File: config.mk
export PLATFORM = ihp-sg13g2
export DESIGN_NAME = pwm_driver
export DESIGN_NICKNAME = d
export VERILOG_FILES = /design/src/rtl/pwm_driver.sv
export SDC_FILE = /design/constraint.sdc
export NUM_CORES = 1
export LEC_CHECK = 0
export ABC_AREA = 1
export BUFFER_PORTS_ARGS = -buffer_cell sg13g2_buf_2
export CELL_PAD_IN_SITES_DETAIL_PLACEMENT = 2
export CELL_PAD_IN_SITES_GLOBAL_PLACEMENT = 2
export CORE_ASPECT_RATIO = 0.7
export CORE_MARGIN = 20
export CORE_UTILIZATION = 40
export DETAILED_ROUTE_END_ITERATION = 7
export HOLD_SLACK_MARGIN = 0.03
export MAX_ROUTING_LAYER = Metal4
export PLACE_DENSITY = 0.94
export SYNTH_ARGS = -nofsm -noshare
export SYNTH_HDL_FRONTEND = slang
export SYNTH_SLANG_ARGS = --single-unit
File: constraint.sdc
create_clock -name clock -period 6.3 [get_ports clock]
set_input_delay 1.26 -clock clock [delete_from_list [all_inputs] [get_ports clock]]
set_output_delay 1.26 -clock clock [all_outputs]
set_load 0.1 [all_outputs]
File: src/rtl/pwm_driver.sv
// pwm_driver
//   Turns the signed controller command into a glitch-free PWM waveform plus a
//   direction bit for the motor bridge. The duty is sampled only at period
//   boundaries. The period and deadband registers are shadowed and take effect
//   at the next wrap. CTRL takes effect immediately.
//
// Ports
//   clock         in   system clock, rising edge
//   reset         in   asynchronous active-high reset, clears all state
//   write_enable  in   register write strobe
//   reg_addr      in   register select (0 PERIOD, 1 DEADBAND, 2 CTRL)
//   reg_data      in   register write data
//   duty_in       in   signed two's-complement duty command
//   pwm_out       out  registered PWM drive
//   dir_out       out  registered direction (1 = negative command, after invert)
//   period_start  out  one-cycle pulse on the first cycle of each period
module pwm_driver #(
    parameter int unsigned D_WIDTH = 16
) (
    input  logic               clock,
    input  logic               reset,
    input  logic               write_enable,
    input  logic [15:0]        reg_addr,
    input  logic [D_WIDTH-1:0] reg_data,
    input  logic [D_WIDTH-1:0] duty_in,
    output logic               pwm_out,
    output logic               dir_out,
    output logic               period_start
);

    localparam logic [D_WIDTH-1:0] ONE     = {{(D_WIDTH-1){1'b0}}, 1'b1};
    localparam logic [D_WIDTH-1:0] MAG_MAX = {1'b0, {(D_WIDTH-1){1'b1}}};

    localparam logic [15:0] ADDR_PERIOD   = 16'd0;
    localparam logic [15:0] ADDR_DEADBAND = 16'd1;
    localparam logic [15:0] ADDR_CTRL     = 16'd2;

    // Shadow / control registers
    logic [D_WIDTH-1:0] period_reg;
    logic [D_WIDTH-1:0] deadband_reg;
    logic               enable;
    logic               dir_invert;

    // Active per-period state. Deadband is only consulted while sampling the
    // duty at a wrap edge, and that sampling uses the shadow register, so no
    // active copy of it is kept.
    logic [D_WIDTH-1:0] cnt;
    logic [D_WIDTH-1:0] per_act;
    logic [D_WIDTH-1:0] duty_act;
    logic               dir_act;

    // Next-state values
    logic               wrap;
    logic [D_WIDTH-1:0] abs_val;
    logic [D_WIDTH-1:0] mag_sat;
    logic [D_WIDTH-1:0] mag;
    logic [D_WIDTH-1:0] cnt_next;
    logic [D_WIDTH-1:0] per_act_next;
    logic [D_WIDTH-1:0] duty_act_next;
    logic               dir_act_next;

    // Register bus
    always_ff @(posedge clock or posedge reset) begin
        if (reset) begin
            period_reg   <= '0;
            deadband_reg <= '0;
            enable       <= 1'b0;
            dir_invert   <= 1'b0;
        end else if (write_enable) begin
            case (reg_addr)
                ADDR_PERIOD:   period_reg   <= reg_data;
                ADDR_DEADBAND: deadband_reg <= reg_data;
                ADDR_CTRL: begin
                    enable     <= reg_data[0];
                    dir_invert <= reg_data[1];
                end
                default: ;
            endcase
        end
    end

    // Magnitude of the command: the most negative value has no positive
    // counterpart, so it saturates to the largest positive magnitude.
    always_comb begin
        abs_val = duty_in[D_WIDTH-1] ? ((~duty_in) + ONE) : duty_in;
        mag_sat = abs_val[D_WIDTH-1] ? MAG_MAX : abs_val;
        if (mag_sat < deadband_reg) begin
            mag = '0;
        end else if (mag_sat > period_reg) begin
            mag = period_reg;
        end else begin
            mag = mag_sat;
        end
    end

    // A zero active period reloads on every edge, so it is treated as a wrap.
    always_comb begin
        wrap = (per_act == '0) || (cnt == (per_act - ONE));
        if (wrap) begin
            cnt_next      = '0;
            per_act_next  = period_reg;
            duty_act_next = mag;
            dir_act_next  = duty_in[D_WIDTH-1] && (mag != '0);
        end else begin
            cnt_next      = cnt + ONE;
            per_act_next  = per_act;
            duty_act_next = duty_act;
            dir_act_next  = dir_act;
        end
    end

    // Outputs are computed from next-state values so the waveform lines up
    // with the counter: duty_act high cycles starting at cnt == 0.
    always_ff @(posedge clock or posedge reset) begin
        if (reset) begin
            cnt          <= '0;
            per_act      <= '0;
            duty_act     <= '0;
            dir_act      <= 1'b0;
            pwm_out      <= 1'b0;
            dir_out      <= 1'b0;
            period_start <= 1'b0;
        end else begin
            cnt          <= cnt_next;
            per_act      <= per_act_next;
            duty_act     <= duty_act_next;
            dir_act      <= dir_act_next;
            pwm_out      <= enable && (cnt_next < duty_act_next) && (per_act_next != '0);
            dir_out      <= dir_act_next ^ dir_invert;
            period_start <= wrap;
        end
    end

endmodule

File: ihp-sg13g2_excerpts/config.mk
# Excerpt of ihp-sg13g2/config.mk
# A value set with ?= is a default, which the design's own settings replace.
export DONT_USE_CELLS += \
sg13g2_lgcp_1 \
sg13g2_sighold \
sg13g2_slgcp_1 \
sg13g2_dfrbp_2
export MIN_ROUTING_LAYER    ?= Metal2
export MAX_ROUTING_LAYER    ?= Metal5
File: ihp-sg13g2_excerpts/tech.lef
# Excerpt of ihp-sg13g2/lef/sg13g2_tech.lef
LAYER Metal2
  TYPE ROUTING ;
  DIRECTION VERTICAL ;
  PITCH 0.48 ;
  WIDTH 0.20 ;
END Metal2
LAYER Metal3
  TYPE ROUTING ;
  DIRECTION HORIZONTAL ;
  PITCH 0.42 ;
  WIDTH 0.20 ;
END Metal3
LAYER Metal4
  TYPE ROUTING ;
  DIRECTION VERTICAL ;
  PITCH 0.48 ;
  WIDTH 0.20 ;
END Metal4
LAYER Metal5
  TYPE ROUTING ;
  DIRECTION HORIZONTAL ;
  PITCH 0.42 ;
  WIDTH 0.20 ;
END Metal5
# Excerpt of ihp-sg13g2/lef/sg13g2_stdcell.lef
SITE CoreSite
  CLASS CORE ;
  SIZE 0.48 BY 3.78 ;
END CoreSite
File: ihp-sg13g2_excerpts/setRC.tcl
# Excerpt of ihp-sg13g2/setRC.tcl
# kohm/um and pF/um, for estimates until the routed wires are extracted.
set_layer_rc -layer Metal2 -resistance 2.53519E-03 -capacitance 1.69121E-04
set_layer_rc -layer Metal3 -resistance 1.54329E-03 -capacitance 1.82832E-04
set_layer_rc -layer Metal4 -resistance 6.31424E-04 -capacitance 1.66454E-04
set_layer_rc -layer Metal5 -resistance 6.84051E-04 -capacitance 8.57431E-05
set_wire_rc -signal -resistance 2.07259E-03 -capacitance 1.73072E-04
set_wire_rc -clock -resistance 2.48603E-03 -capacitance 1.44812E-04
File: ihp-sg13g2_excerpts/cells.lib
/* An excerpt, not the whole library; the values are those that the flow read. Cells: for some kinds
   of gate, the type with the most total area after synthesis of run 1. It also covers part of the
   worst setup path after synthesis of run 1. Delay tables are given for some arcs of that path, cut
   to the rows and columns near its slews and loads. The other tables are samples, cut to their
   first index points. Everything else is left out. */
/* ihp-sg13g2/lib/sg13g2_stdcell_typ_1p20V_25C.lib */
library (sg13g2_stdcell_typ_1p20V_25C) {
  delay_model : table_lookup;
  capacitive_load_unit (1,pf);
  leakage_power_unit : "1pW";
  time_unit : "1ns";
  voltage_unit : "1V";
  nom_temperature : 25;
  nom_voltage : 1.2;
  operating_conditions (sg13g2_stdcell_typ_1p20V_25C) {
    process : 1;
    temperature : 25;
    voltage : 1.2;
  }
  lu_table_template (TIMING_DELAY_7x7ds1) {
    variable_1 : input_net_transition;
    variable_2 : total_output_net_capacitance;
  }
  power_lut_template (passive_POWER_7x1ds1) {
    variable_1 : input_transition_time;
  }
  cell (sg13g2_a21oi_2) {
    area : 14.5152;
    pin (Y) {
      direction : "output";
      function : "!((A1*A2)+B1)";
      timing () {
        related_pin : "A1";
        timing_sense : negative_unate;
        timing_type : combinational;
        cell_fall (TIMING_DELAY_7x7ds1) {
          index_1 ("0.0186, 0.0966");
          index_2 ("0.001, 0.0468");
          values ( \
            "0.0360945, 0.133629", \
            "0.0637239, 0.17566" \
          );
        }
      }
    }
    pin (A1) {
      direction : "input";
      capacitance : 0.00581304;
    }
    pin (A2) {
      direction : "input";
      capacitance : 0.00608028;
    }
    pin (B1) {
      direction : "input";
      capacitance : 0.00564011;
    }
  }
  cell (sg13g2_dfrbpq_1) {
    area : 48.9888;
    cell_leakage_power : 510.516;
    pin (Q) {
      direction : "output";
      function : "IQ";
    }
    pin (CLK) {
      direction : "input";
      capacitance : 0.00276968;
      internal_power () {
        rise_power (passive_POWER_7x1ds1) {
          index_1 ("0.0186, 0.0966, 0.174");
          values ( \
            "0.0110468, 0.0106605, 0.0106869" \
          );
        }
      }
    }
    pin (D) {
      direction : "input";
      capacitance : 0.00141962;
    }
    pin (RESET_B) {
      direction : "input";
      capacitance : 0.00508666;
    }
    ff (IQ,IQN) {
      clear : "RESET_B'";
      clocked_on : "CLK";
      next_state : "D";
    }
  }
  cell (sg13g2_inv_1) {
    area : 5.4432;
    cell_leakage_power : 63.0032;
    pin (Y) {
      direction : "output";
      function : "!(A)";
    }
    pin (A) {
      direction : "input";
      capacitance : 0.00286745;
    }
  }
  cell (sg13g2_mux2_2) {
    area : 19.9584;
    pin (X) {
      direction : "output";
      function : "(!S*A0)+(S*A1)";
      timing () {
        related_pin : "A1";
        timing_sense : positive_unate;
        timing_type : combinational;
        cell_fall (TIMING_DELAY_7x7ds1) {
          index_1 ("0.0186, 0.0966");
          index_2 ("0.001, 0.0468");
          values ( \
            "0.117097, 0.20561", \
            "0.1503, 0.239162" \
          );
        }
      }
    }
    pin (A0) {
      direction : "input";
      capacitance : 0.00277208;
    }
    pin (A1) {
      direction : "input";
      capacitance : 0.00287527;
    }
    pin (S) {
      direction : "input";
      capacitance : 0.00504218;
    }
  }
  cell (sg13g2_nand2_1) {
    area : 7.2576;
    cell_leakage_power : 81.2456;
    pin (Y) {
      direction : "output";
      function : "!(A*B)";
    }
    pin (A) {
      direction : "input";
      capacitance : 0.00288593;
    }
    pin (B) {
      direction : "input";
      capacitance : 0.00297812;
    }
  }
  cell (sg13g2_nand3_1) {
    area : 9.072;
    pin (Y) {
      direction : "output";
      function : "!(A*B*C)";
      timing () {
        related_pin : "C";
        timing_sense : negative_unate;
        timing_type : combinational;
        cell_fall (TIMING_DELAY_7x7ds1) {
          index_1 ("0.0186, 0.0966");
          index_2 ("0.001, 0.0234");
          values ( \
            "0.0571511, 0.192513", \
            "0.0828929, 0.223763" \
          );
        }
      }
    }
    pin (A) {
      direction : "input";
      capacitance : 0.00287977;
    }
    pin (B) {
      direction : "input";
      capacitance : 0.00300949;
    }
    pin (C) {
      direction : "input";
      capacitance : 0.00297917;
    }
  }
  cell (sg13g2_nor3_2) {
    area : 16.3296;
    pin (Y) {
      direction : "output";
      function : "!(A+B+C)";
      timing () {
        related_pin : "C";
        timing_sense : negative_unate;
        timing_type : combinational;
        cell_rise (TIMING_DELAY_7x7ds1) {
          index_1 ("0.0186, 0.0966, 0.174");
          index_2 ("0.001, 0.0468");
          values ( \
            "0.0462979, 0.253526", \
            "0.0695274, 0.282839", \
            "0.0837911, 0.313448" \
          );
        }
      }
    }
    pin (A) {
      direction : "input";
      capacitance : 0.00575969;
    }
    pin (B) {
      direction : "input";
      capacitance : 0.0057518;
    }
    pin (C) {
      direction : "input";
      capacitance : 0.00557185;
    }
  }
  cell (sg13g2_o21ai_1) {
    area : 9.072;
    cell_leakage_power : 126.64;
    pin (Y) {
      direction : "output";
      function : "!((A1+A2)*B1)";
    }
    pin (A1) {
      direction : "input";
      capacitance : 0.00337155;
    }
    pin (A2) {
      direction : "input";
      capacitance : 0.0033406;
    }
    pin (B1) {
      direction : "input";
      capacitance : 0.00320963;
    }
  }
}
Cells and area after synthesis of run 1, for the excerpt's cell types:

Cells by type
* dfrbpq_1: count 86, area of all instances 4213.0 um^2
* nand2_1: count 144, area of all instances 1045.1 um^2
* inv_1: count 117, area of all instances 636.9 um^2
* o21ai_1: count 60, area of all instances 544.3 um^2
* nand3_1: count 33, area of all instances 299.4 um^2
* a21oi_2: count 9, area of all instances 130.6 um^2
* mux2_2: count 6, area of all instances 119.8 um^2
* nor3_2: count 6, area of all instances 98.0 um^2
* types not in the excerpt (24): count 296, area of all instances 3104.0 um^2
* all cells: count 757, area of all instances 10191.0 um^2

Cell delays on the worst setup path before layout of run 1:

Ideal clock, no wire load.

* path kind: in2reg
* input arrival: 1.2600 ns

Arc by arc
* nor2_2: arc A -> Y, edge in and out fall -> rise, slew at the input 0.0000 ns, load 0.0118 pF, arc delay 0.0652 ns
* nand4_1: arc A -> Y, edge in and out rise -> fall, slew at the input 0.0642 ns, load 0.0114 pF, arc delay 0.1575 ns
* nor3_2: arc C -> Y, edge in and out fall -> rise, slew at the input 0.1629 ns, load 0.0118 pF, arc delay 0.1353 ns
* nand4_1: arc A -> Y, edge in and out rise -> fall, slew at the input 0.1282 ns, load 0.0082 pF, arc delay 0.1530 ns
* nor3_2: arc C -> Y, edge in and out fall -> rise, slew at the input 0.1393 ns, load 0.0058 pF, arc delay 0.1008 ns
* nand4_1: arc A -> Y, edge in and out rise -> fall, slew at the input 0.0908 ns, load 0.0036 pF, arc delay 0.1024 ns
* buf_4: arc A -> X, edge in and out fall -> fall, slew at the input 0.0871 ns, load 0.0501 pF, arc delay 0.1298 ns
* buf_16: arc A -> X, edge in and out fall -> fall, slew at the input 0.0536 ns, load 0.0418 pF, arc delay 0.0870 ns
* nand3_1: arc A -> Y, edge in and out fall -> rise, slew at the input 0.0249 ns, load 0.0062 pF, arc delay 0.0427 ns
* nand3_1: arc C -> Y, edge in and out rise -> fall, slew at the input 0.0516 ns, load 0.0058 pF, arc delay 0.0978 ns
* nor2_2: arc A -> Y, edge in and out fall -> rise, slew at the input 0.0771 ns, load 0.0057 pF, arc delay 0.0720 ns
* nand2_2: arc A -> Y, edge in and out rise -> fall, slew at the input 0.0511 ns, load 0.0055 pF, arc delay 0.0471 ns
* [... 3 more ...]
* nand2_2: arc A -> Y, edge in and out rise -> fall, slew at the input 0.0691 ns, load 0.0141 pF, arc delay 0.0739 ns
* buf_8: arc A -> X, edge in and out fall -> fall, slew at the input 0.0614 ns, load 0.0518 pF, arc delay 0.1015 ns
* buf_16: arc A -> X, edge in and out fall -> fall, slew at the input 0.0360 ns, load 0.0344 pF, arc delay 0.0773 ns
* nand2_2: arc A -> Y, edge in and out fall -> rise, slew at the input 0.0230 ns, load 0.0062 pF, arc delay 0.0291 ns
* a21oi_2: arc A2 -> Y, edge in and out rise -> fall, slew at the input 0.0355 ns, load 0.0059 pF, arc delay 0.0573 ns
* mux2_2: arc A1 -> X, edge in and out fall -> fall, slew at the input 0.0410 ns, load 0.0097 pF, arc delay 0.1435 ns
* nand2_1: arc A -> Y, edge in and out fall -> rise, slew at the input 0.0469 ns, load 0.0058 pF, arc delay 0.0458 ns
* nand4_1: arc B -> Y, edge in and out rise -> fall, slew at the input 0.0404 ns, load 0.0082 pF, arc delay 0.1364 ns
* nor3_2: arc C -> Y, edge in and out fall -> rise, slew at the input 0.1276 ns, load 0.0060 pF, arc delay 0.0990 ns
* nand2_2: arc B -> Y, edge in and out rise -> fall, slew at the input 0.0899 ns, load 0.0055 pF, arc delay 0.0663 ns
* nand2_2: arc A -> Y, edge in and out fall -> rise, slew at the input 0.0363 ns, load 0.0058 pF, arc delay 0.0321 ns
* a21oi_2: arc A1 -> Y, edge in and out rise -> fall, slew at the input 0.0295 ns, load 0.0014 pF, arc delay 0.0409 ns

* data arrival time: 3.5621 ns
* required time: 6.1782 ns
* slack: 2.6161 ns

==> impl_metrics.tcl, run 1 <==
set metrics [dict create \
    cts_buffers 17 \
    insertion_delay_ns 0.30 \
    min_period_ns 4.783 \
    num_rows 34 \
    ys_seq_elements 86 \
    synth_compound_area_share_pct 10.02 \
    rsz0062_at_grt "no" \
    drv_cap 0 \
    hold_path.class "reg2reg" \
    critPathMostFrequentCell "nand2_1" \
    grt_pass1_wl_mm 40.74 \
    violations "max-fanout violations" \
    yosys.area_share.simple_pct 30.59 \
    cp_slowest_stage_delay_ns 0.32 \
    io_buffers 53 \
    drt-total-wl_mm 25.66 \
    p_leak_nw 858.0 \
    setup_violations 0 \
    wl_metal3_mm 11.29 \
    synth_comb_area_leader "simple AND/OR/NAND/NOR gates" \
    dr_total_vias 5219 \
    wl_metal4_um 730 \
    worstPathMaxFanout 8 \
    reg2reg_from "per_act[1]$_DFF_PP0_" \
    grtUsageTotal_pct 12.02 \
    fmax_ghz 0.2091 \
    syn-instance-count 757 \
    slew_headroom_pct 85.53 \
    hold_viol_final 0 \
    synth_xor_area_share_pct 6.125 \
    tightestPinTransition_ns 0.3627 \
    fin_hold_ws_ns 0.2903 \
    drt-metal2-wl_mm 13.64 \
    hold_path_startpoint "duty_act[15]$_DFF_PP0_" \
    grt_overflow_total 0 \
    layout_commonest_cell "nand2_1" \
    cts_max_level 4 \
    drc 0 \
    cts_hold_buf 0 \
    initial_utilization_pct 41.61 \
    antenna_cells 0 \
    synth_flop_cell "dfrbpq_1" \
    syn-num-nets 808 \
    utilization_pct 46.53 \
    status "complete, but fails checks" \
    dpl.hpwl_mm 20.10 \
    cp.arrival_ns 4.96 \
    gp_congestion 0.6638 \
    postCtsSetupBuffers 0 \
    nNetsFinal 896 \
    slowest_stage "nand4_1" \
    maxSlewViolCount 0 \
    clock_path_buffers 2 \
    antenna_found_initial 0 \
    die_h_um 173.6 \
    end_kind "register" \
    post_drt_wl_per_cell_um 30.08 \
    core_area_um2 24490 \
    fin_skew_ns 0.01388 \
    drv_fanout 1 \
    clk_pin_slew_ns 0.03 \
    crit_type "in2reg" \
    grt_pass1_vias 5792 \
    drive_gt1_share_pct 16.88 \
    yosys_warnings 1 \
    mostFrequentLayoutCells "nand2_1 (144), inv_1 (127), dfrbpq_1 (86)" \
    vias_per_cell 6.118 \
    synth.yosys.seq_area_share_pct 41.34 \
    die_area_um2 40050 \
    synthDistinctLibCells 32 \
    boundaryPins 54 \
    irDropWorstVdd_uv 2435 \
    tap_cells 0 \
    synth_area_per_cell_um2 13.46 \
    fin_setup_tns_ns 0 \
    die_w_um 230.8 \
    startpoint "duty_in[0]" \
    final_antenna_net_count 0 \
    cts_root_buf "buf_8" \
    syn-cell-area_um2 10190 \
    crit_required_ns 6.47 \
    grt_max_degree 17 \
    dr.max_layer_used "Metal4" \
    clock-sinks 86 \
    synth_mux_area_share_pct 1.353 \
    cp-start-kind "input pin" \
    p_per_area_nw_per_um2 164.7 \
    initialDrtViolationCount 272 \
    cts_tree "built" \
    area_growth_pct 11.80 \
    post-route-period-util_pct 75.93 \
    drt_pre_antenna_iters 4 \
    cts_resized 0 \
]
[metrics by stage]
step	area [µm²]	setup slack (ns)	instances	total power [mW]
floorplan	10190	2.616	757	1.212
global placement	10590	1.708	826	1.272
detailed placement	10590	1.381	826	1.300
CTS	11390	1.579	853	1.889
global route	11390	1.125	853	1.957
finish	11390	1.517	853	1.877
[power breakdown]
group / total, mW / internal [mW] / switching, mW
sequential: 0.876 / 0.846 / 0.0297
combinational: 0.428 / 0.161 / 0.267
clock: 0.572 / 0.385 / 0.187
[worst max-delay path, delay by kind of cell]
family | cells | cell delay [ns]
and+or+nand+nor | 31 | 2.84
buffers and inverters | 4 | 0.68
AOI/OAI and AO/OA | 2 | 0.17
[layout make-up]
class	instances	area (µm²)
Clock buffer	17	749.3
Clock inverter	10	54.43
Fill cell	1649	13100
Inverter	128	720.3
Multi-Input combinational cell	521	4901
Sequential cell	86	4213
Timing Repair Buffer	91	756.6
[logic make-up (layout without fill, tap and decap cells)]
logic type / Yosys count / count (layout)
simple gates: 367 / 367
mux: 7 / 7
buf+inv: 150 / 246
xor+xnor: 43 / 43
flops: 86 / 86
compound gates: 104 / 104
[path summary, 6_finish.rpt]
path / endpoint / cells after the start / slack (ns)
max in group asynchronous: per_act[2]$_DFF_PP0_ / 7 / 3.69
min in group asynchronous: per_act[14]$_DFF_PP0_ / 2 / 1.32
setup / recovery: pwm_out$_DFF_PP0_ / 37 / 1.52
setup reg to reg: pwm_out$_DFF_PP0_ / 39 / 2.34
hold / removal: duty_act[15]$_DFF_PP0_ / 1 / 0.29
hold reg to reg: duty_act[15]$_DFF_PP0_ / 1 / 0.29
[cells in the mapped netlist, types with 15 or more instances]
cell      instances  area, µm²
nand2b_1         15      136.1
o21ai_1          60      544.3
nor2_1           68      493.5
nand3_1          33      299.4
nor2_2           17      185.1
nor3_1           21      190.5
nand2_1         144       1045
a21oi_1          21      190.5
nand2_2          25      272.2
xnor2_1          37      537.1
inv_1           117      636.9
dfrbpq_1         86       4213
[per-layer routing]
layer	GRT usage, %	up-vias
Metal5	-	-
Metal4	0.2614	0
Metal3	13.75	108
Metal2	21.56	2469
Metal1	-	2642
(Power assumes the default switching activity.)
==> run 2: changes to the inputs <==
--- a/config.mk
+++ b/config.mk
@@ -11,11 +11,11 @@
 export CELL_PAD_IN_SITES_GLOBAL_PLACEMENT = 2
 export CORE_ASPECT_RATIO = 0.7
 export CORE_MARGIN = 20
-export CORE_UTILIZATION = 40
+export CORE_UTILIZATION = 38
 export DETAILED_ROUTE_END_ITERATION = 7
 export HOLD_SLACK_MARGIN = 0.03
 export MAX_ROUTING_LAYER = Metal4
-export PLACE_DENSITY = 0.94
+export PLACE_DENSITY = 0.91
 export SYNTH_ARGS = -nofsm -noshare
 export SYNTH_HDL_FRONTEND = slang
 export SYNTH_SLANG_ARGS = --single-unit
==> constraint.sdc (replaced) <==
create_clock -name clock -period 5 [get_ports clock]
set_input_delay 1 -clock clock [delete_from_list [all_inputs] [get_ports clock]]
set_output_delay 1 -clock clock [all_outputs]
set_load 0.1 [all_outputs]
==> impl_metrics.tcl, run 2 (synthesis gave the netlist of run 1 again) <==
set metrics [dict create \
    status "complete, but fails checks" \
    violations "max-fanout violations" \
    setup_violations 0 \
    dp.cells 826 \
    clock_path_buffers 2 \
    num_rows 35 \
    gp_congestion 0.6736 \
    cts_max_level 4 \
    initial_utilization_pct 39.43 \
    boundaryPins 54 \
    final_antenna_net_count 0 \
    tightestPinTransition_ns 0.3846 \
    grt_overflow_total 0 \
    hold_viol_final 0 \
    drc 0 \
    io_buffers 53 \
    crit_type "in2reg" \
    end_kind "register" \
    min_period_ns 4.251 \
    final_cells 853 \
    slew_headroom_pct 84.66 \
    dr_total_vias 5016 \
    maxSlewViolCount 0 \
    drt_pre_antenna_iters 4 \
    grtUsageTotal_pct 11.00 \
    hold_path.class "reg2reg" \
    mostFrequentLayoutCells "nand2_1 (144), inv_1 (127), dfrbpq_1 (86)" \
    area_growth_pct 11.80 \
    placed_area_um2 10590 \
    drive_gt1_share_pct 16.88 \
    fin_skew_ns 0.008942 \
    p_leak_nw 940.3 \
    tap_cells 0 \
    critPathMostFrequentCell "nand2_1" \
    slowest_stage "nand4_1" \
    antenna_found_initial 0 \
    worstPathMaxFanout 8 \
    grt_use_metal3_pct 13.61 \
    cts_buffers 17 \
    crit_required_ns 5.18 \
    initialDrtViolationCount 182 \
    layout_commonest_cell "nand2_1" \
    rsz0062_at_grt "no" \
    die_w_um 235.7 \
    drv_fanout 1 \
    drt-total-wl_mm 24.03 \
    insertion_delay_ns 0.31 \
    fin_setup_tns_ns 0 \
    vias_per_cell 5.880 \
    metal2_usage_pct 18.57 \
    drv_cap 0 \
    cp_slowest_stage_delay_ns 0.35 \
    cp-start-kind "input pin" \
    wl_metal4_um 169 \
    cts_resized 0 \
    critical_path_buf_inv_count 3 \
    grt_pass1_vias 5724 \
    antenna_cells 0 \
    post-route-period-util_pct 85.01 \
    cp_top_family "simple AND/OR/NAND/NOR gates" \
    cp.arrival_ns 4.43 \
    metal4_usage_pct 0.06350 \
    drt-metal2-wl_mm 12.43 \
    clock-sinks 86 \
    nNetsFinal 896 \
    dpl.hpwl_mm 19.07 \
    busiest_layer "Metal2" \
    core_area_um2 25850 \
    irDropWorstVdd_uv 4619 \
    p_per_area_nw_per_um2 206.5 \
    cts_root_buf "buf_8" \
    grt_pass1_wl_mm 38.13 \
    die_h_um 177.0 \
    clk_pin_slew_ns 0.03 \
    wl_metal3_mm 11.43 \
    grt_max_degree 17 \
    cts_hold_buf 0 \
    post_drt_wl_per_cell_um 28.17 \
    cts_tree "built" \
    postCtsSetupBuffers 0 \
    die_area_um2 41730 \
    utilization_pct 44.09 \
    fmax_ghz 0.2353 \
    final_cell_area_um2 11390 \
]
-- run 2: path summary, 6_finish.rpt --
check	startpoint	to	slack [ns]	cells after the start
setup reg to reg	per_act[1]$_DFF_PP0_	pwm_out$_DFF_PP0_	1.20	36
hold reg to reg	duty_act[15]$_DFF_PP0_	duty_act[15]$_DFF_PP0_	0.29	1
hold / removal	duty_act[15]$_DFF_PP0_	duty_act[15]$_DFF_PP0_	0.29	1
min in group asynchronous	reset	pwm_out$_DFF_PP0_	1.13	2
setup / recovery	duty_in[0]	pwm_out$_DFF_PP0_	0.75	31
max in group asynchronous	reset	period_reg[4]$_DFFE_PP0P_	3.02	5
-- run 2: area by class of cell --
type / instances / area, µm²
fillers: 1766 / 14450
repair buffers: 91 / 756.6
clock buffers: 17 / 749.3
inverters: 128 / 720.3
multi-input cells: 521 / 4901
flip-flops and latches: 86 / 4213
clock inverters: 10 / 54.43
-- run 2: power by group --
group	switching, mW	internal, mW
registers	0.0333	1.07
logic	0.327	0.203
clock network	0.238	0.485
total	0.598	1.75
-- run 2: per-stage QoR --
step           total power, mW  setup WS [ns]  hold WS [ns]
2_1_floorplan            1.527          1.576        0.2560
3_3_place_gp             1.609         0.7332        0.2663
3_5_place_dp             1.633         0.4769        0.2814
4_1_cts                  2.368         0.7775        0.2907
5_1_grt                  2.457         0.3790        0.2985
6_report                 2.353         0.7494        0.2875
-- run 2: metal layers --
| metal | share of wire [%] | vias up |
|---|---|---|
| Metal5 | 0 | - |
| Metal4 | 0.70 | 0 |
| Metal3 | 48 | 36 |
| Metal2 | 52 | 2329 |
| Metal1 | - | 2651 |
